`src/rtl/mem_port_arbiter_pkg.sv`:
```
// Shared definitions for the instruction/data memory-port arbiter:
// bus direction codes, requester identifiers and data-window address mapping.
package mem_port_arbiter_pkg;

  localparam logic DIRECTION_READ  = 1'b0;
  localparam logic DIRECTION_WRITE = 1'b1;

  localparam logic OWNER_I = 1'b0;
  localparam logic OWNER_D = 1'b1;

  localparam logic [7:0] ABORT_RDATA = 8'hFF;

  // The data window is 256 bytes; the offset replaces the low byte, so it never carries into the base.
  function automatic logic [15:0] window_addr(input logic [7:0] base_hi, input logic [7:0] offset);
    return {base_hi, offset};
  endfunction

endpackage

```
`src/rtl/mem_port_arbiter_if.sv`:
```
// Requester and memory-side signals of the arbiter, bundled with a view
// for the arbiter (slave) and one for its surroundings (master).
interface mem_port_arbiter_if;
  import mem_port_arbiter_pkg::*;

  logic        i_req;
  logic [15:0] i_addr;
  logic        i_ack;
  logic [7:0]  i_rdata;
  logic        d_req;
  logic        d_dir;
  logic [7:0]  d_addr;
  logic [7:0]  d_wdata;
  logic        d_ack;
  logic [7:0]  d_rdata;
  logic        m_req;
  logic        m_dir;
  logic [15:0] m_addr;
  logic [7:0]  m_wdata;
  logic        m_ack;
  logic [7:0]  m_rdata;
  logic        err;
  logic        err_clr;

  modport slave (
    input  i_req, i_addr, d_req, d_dir, d_addr, d_wdata, m_ack, m_rdata, err_clr,
    output i_ack, i_rdata, d_ack, d_rdata, m_req, m_dir, m_addr, m_wdata, err
  );

  modport master (
    output i_req, i_addr, d_req, d_dir, d_addr, d_wdata, m_ack, m_rdata, err_clr,
    input  i_ack, i_rdata, d_ack, d_rdata, m_req, m_dir, m_addr, m_wdata, err
  );

endinterface

```
`src/rtl/mem_port_arbiter_bus_timeout_ctr.sv`:
```
// Counts memory wait cycles of the current transaction and flags the cycle
// in which the count would reach TIMEOUT without a memory acknowledge.
module bus_timeout_ctr #(
  parameter logic [7:0] TIMEOUT = 8'd255
) (
  input  logic clk,
  input  logic rst,
  input  logic clear,
  input  logic enable,
  output logic expired
);

  logic [7:0] count_r;

  // Wait-cycle counter, restarted on every grant.
  always_ff @(posedge clk or posedge rst) begin
    if (rst) begin
      count_r <= 8'd0;
    end else if (clear) begin
      count_r <= 8'd0;
    end else if (enable) begin
      count_r <= count_r + 8'd1;
    end
  end

  // enable is only true on cycles without m_ack, so an acknowledge on the last allowed cycle still wins.
  assign expired = enable && ((count_r + 8'd1) == TIMEOUT);

endmodule

```
`src/rtl/mem_port_arbiter.sv`:
```
// Round-robin arbiter sharing one single-port memory between an instruction
// fetch port and a data port mapped into a 256-byte window.
module mem_port_arbiter
  import mem_port_arbiter_pkg::*;
#(
  parameter logic [15:0] D_BASE  = 16'h8000,
  parameter logic [7:0]  TIMEOUT = 8'd255
) (
  input  logic              clk,
  input  logic              rst,
  mem_port_arbiter_if.slave bus
);

  localparam logic [1:0] ST_IDLE   = 2'd0;
  localparam logic [1:0] ST_BUSY_I = 2'd1;
  localparam logic [1:0] ST_BUSY_D = 2'd2;
  localparam logic [1:0] ST_RESP   = 2'd3;

  logic [1:0]  state_r;
  logic [1:0]  state_nxt_s;
  logic        owner_r;
  logic        last_grant_r;
  logic        grant_i_s;
  logic        grant_d_s;
  logic        busy_s;
  logic        done_s;
  logic        expired_s;
  logic        ctr_en_s;
  logic        m_req_r;
  logic        m_dir_r;
  logic [15:0] m_addr_r;
  logic [7:0]  m_wdata_r;
  logic        i_ack_r;
  logic        d_ack_r;
  logic [7:0]  i_rdata_r;
  logic [7:0]  d_rdata_r;
  logic        err_r;

  assign busy_s   = (state_r == ST_BUSY_I) || (state_r == ST_BUSY_D);
  assign done_s   = busy_s && bus.m_ack;
  assign ctr_en_s = busy_s && !bus.m_ack;

  // Grant selection: contention goes to the port that did not win last time.
  always_comb begin
    grant_i_s = 1'b0;
    grant_d_s = 1'b0;
    if (state_r == ST_IDLE) begin
      if (bus.i_req && bus.d_req) begin
        if (last_grant_r == OWNER_D) begin
          grant_i_s = 1'b1;
        end else begin
          grant_d_s = 1'b1;
        end
      end else begin
        grant_i_s = bus.i_req;
        grant_d_s = bus.d_req;
      end
    end else begin
      grant_i_s = 1'b0;
      grant_d_s = 1'b0;
    end
  end

  // Next-state decode.
  always_comb begin
    state_nxt_s = state_r;
    case (state_r)
      ST_IDLE: begin
        if (grant_i_s) begin
          state_nxt_s = ST_BUSY_I;
        end else if (grant_d_s) begin
          state_nxt_s = ST_BUSY_D;
        end else begin
          state_nxt_s = ST_IDLE;
        end
      end
      ST_BUSY_I, ST_BUSY_D: begin
        if (done_s || expired_s) begin
          state_nxt_s = ST_RESP;
        end else begin
          state_nxt_s = state_r;
        end
      end
      ST_RESP: state_nxt_s = ST_IDLE;
      default: state_nxt_s = ST_IDLE;
    endcase
  end

  // State, current owner and round-robin history.
  always_ff @(posedge clk or posedge rst) begin
    if (rst) begin
      state_r      <= ST_IDLE;
      owner_r      <= OWNER_I;
      last_grant_r <= OWNER_D;
    end else begin
      state_r <= state_nxt_s;
      if (grant_i_s) begin
        owner_r <= OWNER_I;
      end else if (grant_d_s) begin
        owner_r <= OWNER_D;
      end
      if (state_r == ST_RESP) begin
        last_grant_r <= owner_r;
      end
    end
  end

  bus_timeout_ctr #(
    .TIMEOUT (TIMEOUT)
  ) u_wait_ctr (
    .clk     (clk),
    .rst     (rst),
    .clear   (grant_i_s || grant_d_s),
    .enable  (ctr_en_s),
    .expired (expired_s)
  );

  // Memory command latch at grant and completion/abort response capture.
  always_ff @(posedge clk or posedge rst) begin
    if (rst) begin
      m_req_r   <= 1'b0;
      m_dir_r   <= DIRECTION_READ;
      m_addr_r  <= 16'h0000;
      m_wdata_r <= 8'h00;
      i_ack_r   <= 1'b0;
      d_ack_r   <= 1'b0;
      i_rdata_r <= 8'h00;
      d_rdata_r <= 8'h00;
    end else begin
      i_ack_r <= 1'b0;
      d_ack_r <= 1'b0;
      if (grant_i_s) begin
        m_req_r   <= 1'b1;
        m_dir_r   <= DIRECTION_READ;
        m_addr_r  <= bus.i_addr;
        m_wdata_r <= 8'h00;
      end else if (grant_d_s) begin
        m_req_r   <= 1'b1;
        m_dir_r   <= bus.d_dir;
        m_addr_r  <= window_addr(D_BASE[15:8], bus.d_addr);
        m_wdata_r <= bus.d_wdata;
      end else if (done_s || expired_s) begin
        m_req_r <= 1'b0;
        if (state_r == ST_BUSY_I) begin
          i_ack_r   <= 1'b1;
          i_rdata_r <= done_s ? bus.m_rdata : ABORT_RDATA;
        end else begin
          d_ack_r <= 1'b1;
          if (m_dir_r == DIRECTION_READ) begin
            d_rdata_r <= done_s ? bus.m_rdata : ABORT_RDATA;
          end
        end
      end
    end
  end

  // Sticky timeout flag; a new timeout beats a simultaneous clear.
  always_ff @(posedge clk or posedge rst) begin
    if (rst) begin
      err_r <= 1'b0;
    end else if (expired_s) begin
      err_r <= 1'b1;
    end else if (bus.err_clr) begin
      err_r <= 1'b0;
    end
  end

  assign bus.m_req   = m_req_r;
  assign bus.m_dir   = m_dir_r;
  assign bus.m_addr  = m_addr_r;
  assign bus.m_wdata = m_wdata_r;
  assign bus.i_ack   = i_ack_r;
  assign bus.i_rdata = i_rdata_r;
  assign bus.d_ack   = d_ack_r;
  assign bus.d_rdata = d_rdata_r;
  assign bus.err     = err_r;

endmodule

```
`src/flat_wrapper.sv`:
```
// flat-port wrapper written by rule: the top's interface ports become plain ports
module mem_port_arbiter_flat import mem_port_arbiter_pkg::*;
#(
  parameter logic [15:0] D_BASE  = 16'h8000,
  parameter logic [7:0]  TIMEOUT = 8'd255
)
  (clk, rst, bus_i_req, bus_i_addr, bus_d_req, bus_d_dir, bus_d_addr, bus_d_wdata, bus_m_ack, bus_m_rdata, bus_err_clr, bus_i_ack, bus_i_rdata, bus_d_ack, bus_d_rdata, bus_m_req, bus_m_dir, bus_m_addr, bus_m_wdata, bus_err);
  mem_port_arbiter_if bus_i ();
  input  logic clk;
  input  logic rst;
  input wire logic [$bits(bus_i.i_req)-1:0] bus_i_req;
  input wire logic [$bits(bus_i.i_addr)-1:0] bus_i_addr;
  input wire logic [$bits(bus_i.d_req)-1:0] bus_d_req;
  input wire logic [$bits(bus_i.d_dir)-1:0] bus_d_dir;
  input wire logic [$bits(bus_i.d_addr)-1:0] bus_d_addr;
  input wire logic [$bits(bus_i.d_wdata)-1:0] bus_d_wdata;
  input wire logic [$bits(bus_i.m_ack)-1:0] bus_m_ack;
  input wire logic [$bits(bus_i.m_rdata)-1:0] bus_m_rdata;
  input wire logic [$bits(bus_i.err_clr)-1:0] bus_err_clr;
  output wire logic [$bits(bus_i.i_ack)-1:0] bus_i_ack;
  output wire logic [$bits(bus_i.i_rdata)-1:0] bus_i_rdata;
  output wire logic [$bits(bus_i.d_ack)-1:0] bus_d_ack;
  output wire logic [$bits(bus_i.d_rdata)-1:0] bus_d_rdata;
  output wire logic [$bits(bus_i.m_req)-1:0] bus_m_req;
  output wire logic [$bits(bus_i.m_dir)-1:0] bus_m_dir;
  output wire logic [$bits(bus_i.m_addr)-1:0] bus_m_addr;
  output wire logic [$bits(bus_i.m_wdata)-1:0] bus_m_wdata;
  output wire logic [$bits(bus_i.err)-1:0] bus_err;
  assign bus_i.i_req = bus_i_req;
  assign bus_i.i_addr = bus_i_addr;
  assign bus_i.d_req = bus_d_req;
  assign bus_i.d_dir = bus_d_dir;
  assign bus_i.d_addr = bus_d_addr;
  assign bus_i.d_wdata = bus_d_wdata;
  assign bus_i.m_ack = bus_m_ack;
  assign bus_i.m_rdata = bus_m_rdata;
  assign bus_i.err_clr = bus_err_clr;
  assign bus_i_ack = bus_i.i_ack;
  assign bus_i_rdata = bus_i.i_rdata;
  assign bus_d_ack = bus_i.d_ack;
  assign bus_d_rdata = bus_i.d_rdata;
  assign bus_m_req = bus_i.m_req;
  assign bus_m_dir = bus_i.m_dir;
  assign bus_m_addr = bus_i.m_addr;
  assign bus_m_wdata = bus_i.m_wdata;
  assign bus_err = bus_i.err;
  mem_port_arbiter #(.D_BASE(D_BASE), .TIMEOUT(TIMEOUT)) u_core (.clk(clk), .rst(rst), .bus(bus_i));
endmodule
```
`config.mk`:
```
export PLATFORM = asap7
export DESIGN_NAME = mem_port_arbiter_flat
export DESIGN_NICKNAME = d
export VERILOG_FILES = /design/src/rtl/mem_port_arbiter_pkg.sv /design/src/rtl/mem_port_arbiter_if.sv /design/src/rtl/mem_port_arbiter_bus_timeout_ctr.sv /design/src/rtl/mem_port_arbiter.sv /design/src/flat_wrapper.sv
export SDC_FILE = /design/constraint.sdc
export NUM_CORES = 1
export LEC_CHECK = 0
export ABC_AREA = 1
export CORE_MARGIN = 0.5
export CORE_UTILIZATION = 35
export CORNER = BC
export CTS_CLUSTER_SIZE = 40
export DETAILED_ROUTE_END_ITERATION = 16
export DONT_BUFFER_PORTS = 1
export GPL_ROUTABILITY_DRIVEN = 0
export GPL_TIMING_DRIVEN = 1
export HOLD_SLACK_MARGIN = 10.0
export PLACE_DENSITY = 0.6
export SLEW_MARGIN = 10
export SYNTH_ARGS = -nofsm -noshare
export SYNTH_HDL_FRONTEND = slang
export SYNTH_HIERARCHICAL = 1
export SYNTH_MINIMUM_KEEP_SIZE = 0
export SYNTH_SLANG_ARGS = --single-unit
```
`constraint.sdc`:
```
# times in ps, capacitances in fF
create_clock -name clk -period 270 [get_ports clk]
set_clock_uncertainty 5 [all_clocks]
set_input_delay 67.5 -clock clk [delete_from_list [all_inputs] [get_ports clk]]
set_output_delay 67.5 -clock clk [all_outputs]
set_load 5 [all_outputs]
```
[After elaboration in Yosys (flattened, before gate mapping)]
Index checks and enable logic that the tools add are counted.
Storage, ports and cells
  register bits: 57
  bits in latches: 0
  bits in writable memories: 0
  memory bits (read-only): 0
  bits of input ports: 47
  word-level logic and storage cells: 73
  memories kept: 0
Operators by class
  add/sub/neg operators: 1
  $mul: 0
  divide/modulo/power cells: 0
  magnitude comparators: 0
  equal/unequal tests: 5
  shifts and indexed selects: 0
  muxes and demuxes: 34
  bitwise logic cells: 4
  reduce and logical (&&, ||, !) cells: 16
Operators by type and width (count)
  8-bit two-way mux: 5
  16-bit two-way mux: 2
  1-bit two-way mux: 23
  8-bit by 1-bit adder with 8-bit output (second input constant): 1
  8-bit == test (second input constant): 1
  2-bit two-way mux: 3
  2-bit one-hot mux with 3 select lines: 1
  2-bit nonzero test: 3
  5-bit AND reduction: 1
  2-bit == test (second input constant): 2
  1-bit logical AND: 4
  1-bit inverter: 4
  4-bit AND reduction: 1
  1-bit logical OR: 3
  3-bit nonzero test: 1
  2-bit by 1-bit == test with 1-bit output (second input constant): 1
  2-bit zero test: 1
  2-bit by 1-bit != test with 1-bit output (second input constant): 1
  2-bit OR reduction: 1
  1-bit zero test: 1

[Longest topological paths before layout]
Gate-level depths: netlist of the first run.
  word-level depth: 8
  gate-level depth with buffers: 13

[Modules after synthesis]
The synthesis of the first run kept the hierarchy.
Modules (own cells, without submodules)
  mem_port_arbiter: instances 1, cells an instance 251, area each 37.208 µm², sequential area each 18.575 µm²
  bus_timeout_ctr: instances 1, cells an instance 54, area each 7.480 µm², sequential area each 3.033 µm²

[Worst setup path before layout of the first run]
No wires, ideal clock.
  kind: input-to-reg
  start point: input port bus_m_ack
  end point: register u_core.d_rdata_r[0], in the netlist u_core/bus.d_rdata[0]
  library setup time: 15.0 ps
  data arrival time: 272.9 ps
  required time: 250.0 ps
  setup slack: -22.9 ps
  cell stages on the path: 12
  cells stage by stage: BUFx2 NOR2x1 INVx1 NOR2x1 AND3x1 NAND2x1 NOR3x1 INVx1 OAI21x1 NAND2x2 OAI21x1 NAND2x2
Between the ends
  longest elaborated chain between the ends: 5
  elaborated cells between the ends (all ways): 7
  classes of those cells: mux: 1; reduce/logical: 6
RTL lines
  from (decl): RTL line flat_wrapper.sv:17  | input wire logic [$bits(bus_i.m_ack)-1:0] bus_m_ack;
  1-bit zero test: RTL line mem_port_arbiter.sv:41  | assign ctr_en_s = busy_s && !bus.m_ack;
  1-bit logical AND: RTL line mem_port_arbiter.sv:41
  via u_core.ctr_en_s: RTL line mem_port_arbiter.sv:28  | logic ctr_en_s;
  1-bit logical AND: RTL line mem_port_arbiter_bus_timeout_ctr.sv:27  | assign expired = enable && ((count_r + 8'd1) == TIMEOUT);
  via u_core.expired_s: RTL line mem_port_arbiter.sv:27  | logic expired_s;
  1-bit logical OR: RTL line mem_port_arbiter.sv:142  | end else if (done_s || expired_s) begin
  5-bit AND reduction (no source line)
  to (signal assigned): RTL line mem_port_arbiter.sv:150  | d_rdata_r <= done_s ? bus.m_rdata : ABORT_RDATA;
  to (decl): RTL line mem_port_arbiter.sv:36  | logic [7:0] d_rdata_r;
The timed path passes the listed nets, and every way through them passes these cells.
A chain may end at the register's enable or synchronous reset.

[Worst setup path after layout of the first run]
  start point: register u_core.state_r[0]
  end point: register u_core.d_rdata_r[0], in the netlist u_core/bus.d_rdata[0]
Between the ends
  longest elaborated chain between the ends: 6
  elaborated cells between the ends (all ways): 15
  classes of those cells: eq/ne: 2; mux: 3; bitwise: 3; reduce/logical: 7
RTL lines
  from (decl): RTL line mem_port_arbiter.sv:19  | logic [1:0] state_r;
  from (signal assigned): RTL line mem_port_arbiter.sv:96  | state_r <= state_nxt_s;
  2-bit by 1-bit == test with 1-bit output / 2-bit == test (equally long branches): RTL line mem_port_arbiter.sv:39  | assign busy_s = (state_r == ST_BUSY_I) || (state_r == ST_BUSY_D);
  1-bit logical OR *: RTL line mem_port_arbiter.sv:39
  1-bit logical AND *: RTL line mem_port_arbiter.sv:41
  via u_core.ctr_en_s: RTL line mem_port_arbiter.sv:28
  1-bit logical AND *: RTL line mem_port_arbiter_bus_timeout_ctr.sv:27
  via u_core.expired_s: RTL line mem_port_arbiter.sv:27
  1-bit logical OR *: RTL line mem_port_arbiter.sv:142
  5-bit AND reduction (no source line) *
The timed path passes the listed nets; every way through them passes the cells marked *.

==> impl_metrics.ini, run 1 <==
[outcome]
status = finished, final reports clean

[grt]
grt_first_pass_wirelength_um = 1240
grt_usage_pct = 6.551
globalRoutem4Util_pct = 2.583
grt_util_m3_pct = 12.62
maximum_number_of_pins_on_one_net_before_global_route_repair = 20
groute.layer.m2.usage_pct = 13.79
gr-total-overflow = 0
gr_busiest_metal = M2
first_global_vias = 2698

[power]
swShare_pct = 48.99
seqPwrFrac_pct = 32.8
cellPowerDensity_nw_per_um2 = 34210
p_leak_nw = 21.34
clock_power_share_pct = 15.2
share_comb_of_total_power_pct = 52.0
cellInternalPower_w = 0.0008914
peakVddDrop_v = 0.01379
switchingPower_w = 0.0008562

[clock_network]
post-cts-setup-buffer-count = 0
post_cts_resized = 0
cts_num_sinks = 57
ctsHtreeMaxLevel = 3
clock_slew_at_reported_path_ffs_ps = 15
cts.root.buffer_cell = BUFx4
insertion_delay_to_the_later_sink_of_the_worst_skew_pair_ps = 45
number_of_buffers_created_by_cts = 9
cts_tree = built
clk_path_buf_depth = 2
postCtsHoldBufs = 1

[logic_synthesis]
postSynth.asyncResetShare_pct = 100.0
yosysWarningCount = 34
synth_cell_type_count = 30
synthesis.instances = 305
syn_area_um2 = 44.69
ys_ff_latch = 57
top_flip_flop_cell_by_instance_count_after_synthesis = DFFASRHQNx1
syn_area_per_cell_um2 = 0.1465
synth_seq_area_share_pct = 48.35

[finish]
final_core_utilization_pct = 41.09
nets = 416
layout_commonest_cell = INVx1
antenna_cells = 0
final_layout_size_suffix_gt1_share_pct = 17.38
layout_common_cells = INVx1, DFFASRHQNx1, TIEHIx1
flow.area_growth_from_synthesis_pct = 14.32

[route]
avgRoutedWirePerCell_um = 1.702
dr_total_vias = 2718
drt_iter0_drc = 69
drt-vias-per-instance = 5.961
route.antenna.remaining_nets = 0
drc_errors = 0
finalWirelength_um = 776
drt_first_pass_iters = 4

[sta]
report.final.slew_viol_count = 0
rsz0062_at_grt = false
setup_viol_count_final = 0
fmax_ghz = 3.881
tightestPinTransition_ps = 112.9
period_share_pct = 95.42
relSlewSlack_pct = 64.70
setup_total_negative_slack_ps = 0
finalHoldViolations = 0
final.setup.worst_slack_ps = 12.36
fin_crit_ps = 257.6

[floorplanning]
design.portCount = 92
floorplan.initialDensity_pct = 35.94
floorplan.core_area_um2 = 124.3
vert_die_dim_um = 12.30
core.rowCount = 41
die_width_um = 12.30
die_area_um2 = 151.3

[worst_setup_path]
largest_fanout_of_any_net_on_the_critical_path = 9
r2r_setup_slk_ps = 12
r2r.worst_path.cells = 12
required_ps = 296
setup.worst_path.start = u_core/state_r[0]
critPathLaunchType = flip-flop
arrival_time_at_the_worst_endpoint_ps = 284
crit_path_end_kind = flip-flop
worst_r2r_startpoint = u_core/state_r[0]
critical_path.reg2reg.endpoint = u_core/bus.d_rdata[0]
crit_type = flip-flop to flip-flop
setup.worst_path.end = u_core/bus.d_rdata[0]

[placement]
placement.io_buffers = 0
placement.setup.worst_slack_ps = 16.21
hpwlAfterDp_um = 608

[job]
maxCapViolations = 0

[hold_path]
class_of_the_worst_hold_path = primary input to asynchronous set/reset pin
[stage by stage]
| stage | hold slack (ps) | instance area (µm²) | cells | total power [W] |
|---|---|---|---|---|
| 2_1_floorplan | 32.05 | 47.20 | 360 | 0.001438 |
| 3_3_place_gp | 34.00 | 49.22 | 439 | 0.001489 |
| 3_5_place_dp | 34.01 | 49.22 | 439 | 0.001495 |
| 4_1_cts | 13.68 | 51.09 | 456 | 0.001761 |
| 5_1_grt | 12.08 | 51.09 | 456 | 0.001810 |
| 6_report | 13.97 | 51.09 | 456 | 0.001748 |
[area by class of cell]
cell class,count,area (µm²)
repair buffers,7,0.5978
inverters,86,3.835
tie cells,57,2.493
clock buffers,12,1.502
well taps,82,2.391
clock inverters,4,0.2916
flip-flops and latches,57,21.61
multi-input cells,151,18.37
fillers,655,73.25
[sequential cells by signal, summed over array words and instances, names as in the netlist]
register	count
u_core/bus.m_req	1
u_core/bus.d_rdata	8
u_core/bus.m_dir	1
u_core/owner_r	1
u_core/bus.m_wdata	8
u_core/bus.m_addr	16
u_core/bus.d_ack	1
u_core/bus.i_ack	1
u_core/state_r	2
u_core/bus.err	1
u_core/bus.i_rdata	8
u_core/last_grant_r	1
u_core/u_wait_ctr/count_r	8
[synth_stat cells, drive strengths merged, types with 5 or more instances]
master	number	area share, %
INV	86	8.5
DFFASRHQN	57	48
NAND2	22	5.9
OAI21	22	5.7
NOR2	20	4.3
AO22	17	5.0
NAND3	17	6.1
AND2	12	2.3
AOI21	10	2.6
OAI22	10	3.3
BUF	9	2.0
AND3	5	0.98
[cells by family after synthesis]
kind of cell           synth area share [%]
AO/OA/AOI/OAI                         19.35
buffers and inverters                 10.47
flip-flops                            48.35
XOR/XNOR                              1.468
other                                0.1958
AND/OR/NAND/NOR                       20.16
[per-layer routing]
metal	part of all wire, %	routed length (µm)
M2	36	283
M3	47	366
M4	7.9	61
M5	8.4	65
M6	0	0
M7	0	0
[worst max-delay path, stage by stage, from the launching register on]
cell         delay [ps]
DFFASRHQNx1          45
XNOR2x2              32
NOR2x2               13
INVx2                12
NOR2x1                8
AND3x1               15
NAND2x1              11
NOR3x1               13
INVx2                14
OAI21x1              18
NAND2x2              27
OAI21x1              14
NAND2x2              11
[worst min-delay path by stage]
stage,startpoint,endpoint,slack [ps],cells after the start
after global placement,u_core/bus.m_addr[7],u_core/bus.m_addr[7],34,1
after global routing,rst,u_core/u_wait_ctr/count_r[0],12,1
final,rst,u_core/u_wait_ctr/count_r[5],14,1
after floorplan,u_core/bus.m_req,u_core/bus.m_req,32,1
after detailed placement,u_core/bus.m_addr[7],u_core/bus.m_addr[7],34,1
after CTS,rst,u_core/u_wait_ctr/count_r[4],14,1
[power groups by stage]
stage / logic (W) / clock network, W / registers [W]
finish: 0.000909 / 0.000266 / 0.000573
global route: 0.000948 / 0.000281 / 0.000581
CTS: 0.000916 / 0.000271 / 0.000574
detailed placement: 0.000913 / 0 / 0.000583
global placement: 0.000908 / 0 / 0.000581
floorplan: 0.000862 / 0 / 0.000576
(Power assumes the default switching activity.)
==> inputs of run 2 (changes only) <==
Settings changed: CELL_PAD_IN_SITES_DETAIL_PLACEMENT set to 0, CELL_PAD_IN_SITES_GLOBAL_PLACEMENT set to 1, PLACE_DENSITY 0.6 to 0.71.
==> run 2 against run 1 <==
Effect of this change: sequential share of layout area fell by 0.32 points; critical endpoint is now u_core/bus.d_rdata[7]; register-to-register slack gained 2 ps; global-route usage grew 0.19 points; largest power group unchanged; non-clock buffer count unchanged; critical path depth stayed put; via count is 0.92% higher; total power increased by 3.2%; final area up 0.77%; final cell count unchanged; combinational power is essentially flat; wire length up 1.0%; largest cell class unchanged.
==> impl_metrics.ini, run 2 (same netlist as run 1, synthesis figures left out) <==
[route]
drt_iter0_drc = 104
routed.top_layer = M5
drc_errors = 0
route.antenna.remaining_nets = 0
avgRoutedWirePerCell_um = 1.719
finalWirelength_um = 784
wl_m3_um = 369
dr_total_vias = 2743
drt-vias-per-instance = 6.015
drt_first_pass_iters = 4
m2_wl_um = 286
wl_m4_um = 67

[placement]
placement.io_buffers = 0
placed_cells = 439
hpwlAfterDp_um = 608.3
placement.setup.worst_slack_ps = 17.81

[floorplanning]
core.rowCount = 41
design.portCount = 92
die_area_um2 = 151.3
vert_die_dim_um = 12.30
floorplan.initialDensity_pct = 35.94
die_width_um = 12.30
floorplan.core_area_um2 = 124.3

[clock_network]
clock_slew_at_reported_path_ffs_ps = 15
cts.root.buffer_cell = BUFx4
cts_tree = built
number_of_buffers_created_by_cts = 9
ctsHtreeMaxLevel = 3
clk_path_buf_depth = 2
cts_num_sinks = 57
insertion_delay_to_the_later_sink_of_the_worst_skew_pair_ps = 45
post_cts_resized = 0

[sta]
setup_viol_count_final = 0
period_share_pct = 94.84
relSlewSlack_pct = 71.41
final.setup.worst_slack_ps = 13.93
setup_total_negative_slack_ps = 0
tightestPinTransition_ps = 91.48
finalHoldViolations = 0
rsz0062_at_grt = false
fmax_ghz = 3.905
report.final.slew_viol_count = 0
fin_crit_ps = 256.1

[finish]
final_core_utilization_pct = 41.40
layout_commonest_cell = INVx1
final-instance-count-excl-fill = 456
nets = 416
final_layout_size_suffix_gt1_share_pct = 17.38
layout_common_cells = INVx1, DFFASRHQNx1, TIEHIx1
largest_register_ffs = 16
antenna_cells = 0
flow.area_growth_from_synthesis_pct = 15.20

[power]
peakVddDrop_v = 0.01158
p_leak_nw = 21.79
cellPowerDensity_nw_per_um2 = 35020

[worst_setup_path]
crit_type = flip-flop to flip-flop
critical_path.cell_chain = XNOR2x2 > NOR2x2 > INVx2 > NOR2x1 > AND3x1 > NAND2x1 > NOR3x1 > INVx2 > OAI21x1 > NAND2x2 > OAI21x1 > NAND2x2
crit_path_end_kind = flip-flop
required_ps = 296
cp.buffers_inverters = 2
crit_path_top_delay_cell = DFFASRHQNx1
largest_fanout_of_any_net_on_the_critical_path = 9
cpLargestDelayFamily = simple AND/OR/NAND/NOR gates
critPathLaunchType = flip-flop
critical-path-max-stage-delay_ps = 46
arrival_time_at_the_worst_endpoint_ps = 282

[grt]
maximum_number_of_pins_on_one_net_before_global_route_repair = 29
first_global_vias = 2667
grt_usage_pct = 6.738
grt_first_pass_wirelength_um = 1281
gr-total-overflow = 0

[job]
maxCapViolations = 0

[hold_path]
class_of_the_worst_hold_path = primary input to asynchronous set/reset pin

[outcome]
status = finished, final reports clean
run 2: worst reg2reg max path: stages, from the launching register on:
cell and delay, ps:
DFFASRHQNx1 46, XNOR2x2 31, NOR2x2 13, INVx2 13
NOR2x1 9, AND3x1 15, NAND2x1 11, NOR3x1 13
INVx2 14, OAI21x1 18, NAND2x2 28, OAI21x1 16
NAND2x2 12
run 2: through the flow:
step	instance area [µm²]	hold WS, ps	total power, W
after floorplan	47.20	32.05	0.001438
after global placement	49.22	33.86	0.001489
after detailed placement	49.22	33.64	0.001496
after CTS	51.48	13.04	0.001816
after global routing	51.48	12.31	0.001870
final	51.48	14.14	0.001803
run 2: per-layer routing:
| metal | vias to the layer above | GRT usage (%) |
|---|---|---|
| M5 | 0 | 3.303 |
| M4 | 77 | 2.876 |
| M6 | 0 | 0 |
| M3 | 158 | 12.59 |
| M7 | - | 0 |
| M2 | 1494 | 14.68 |
| M1 | 1014 | - |
run 2: worst paths after layout:
| check | start | endpoint | slack [ps] | cells after the start |
|---|---|---|---|---|
| min in group clk | bus_i_addr[9] | u_core/bus.m_addr[9] | 16 | 1 |
| max in group asynchronous | rst | u_core/last_grant_r | 201 | 2 |
| setup / recovery | u_core/state_r[1] | u_core/bus.d_rdata[7] | 14 | 12 |
| hold reg to reg | u_core/bus.m_req | u_core/bus.m_req | 34 | 1 |
| setup reg to reg | u_core/state_r[1] | u_core/bus.d_rdata[7] | 14 | 12 |
| hold / removal | rst | u_core/u_wait_ctr/count_r[5] | 14 | 1 |
run 2: layout make-up:
cell class	instances	area [µm²]
fill	622	72.86
clock inverter	2	0.1604
multi-input combinational	151	18.37
inverter	86	3.835
sequential	57	21.61
tap	82	2.391
clock buffer	14	2.027
timing repair buffer	7	0.5978
tie	57	2.493
run 2: report_power, final:
| group | total, W | internal (W) | leakage [nW] | switching (W) |
|---|---|---|---|---|
| registers | 0.000572 | 0.000498 | 6.46 | 0.0000748 |
| clock network | 0.000321 | 0.000199 | 1.86 | 0.000123 |
| logic | 0.000909 | 0.000249 | 13.5 | 0.000660 |
| total | 0.00180 | 0.000946 | 21.8 | 0.000857 |
run 2: repair_timing:
item	in CTS	in global routing
hold buffers	1	0
hold endpoints to repair	1	0
setup buffers	0	0
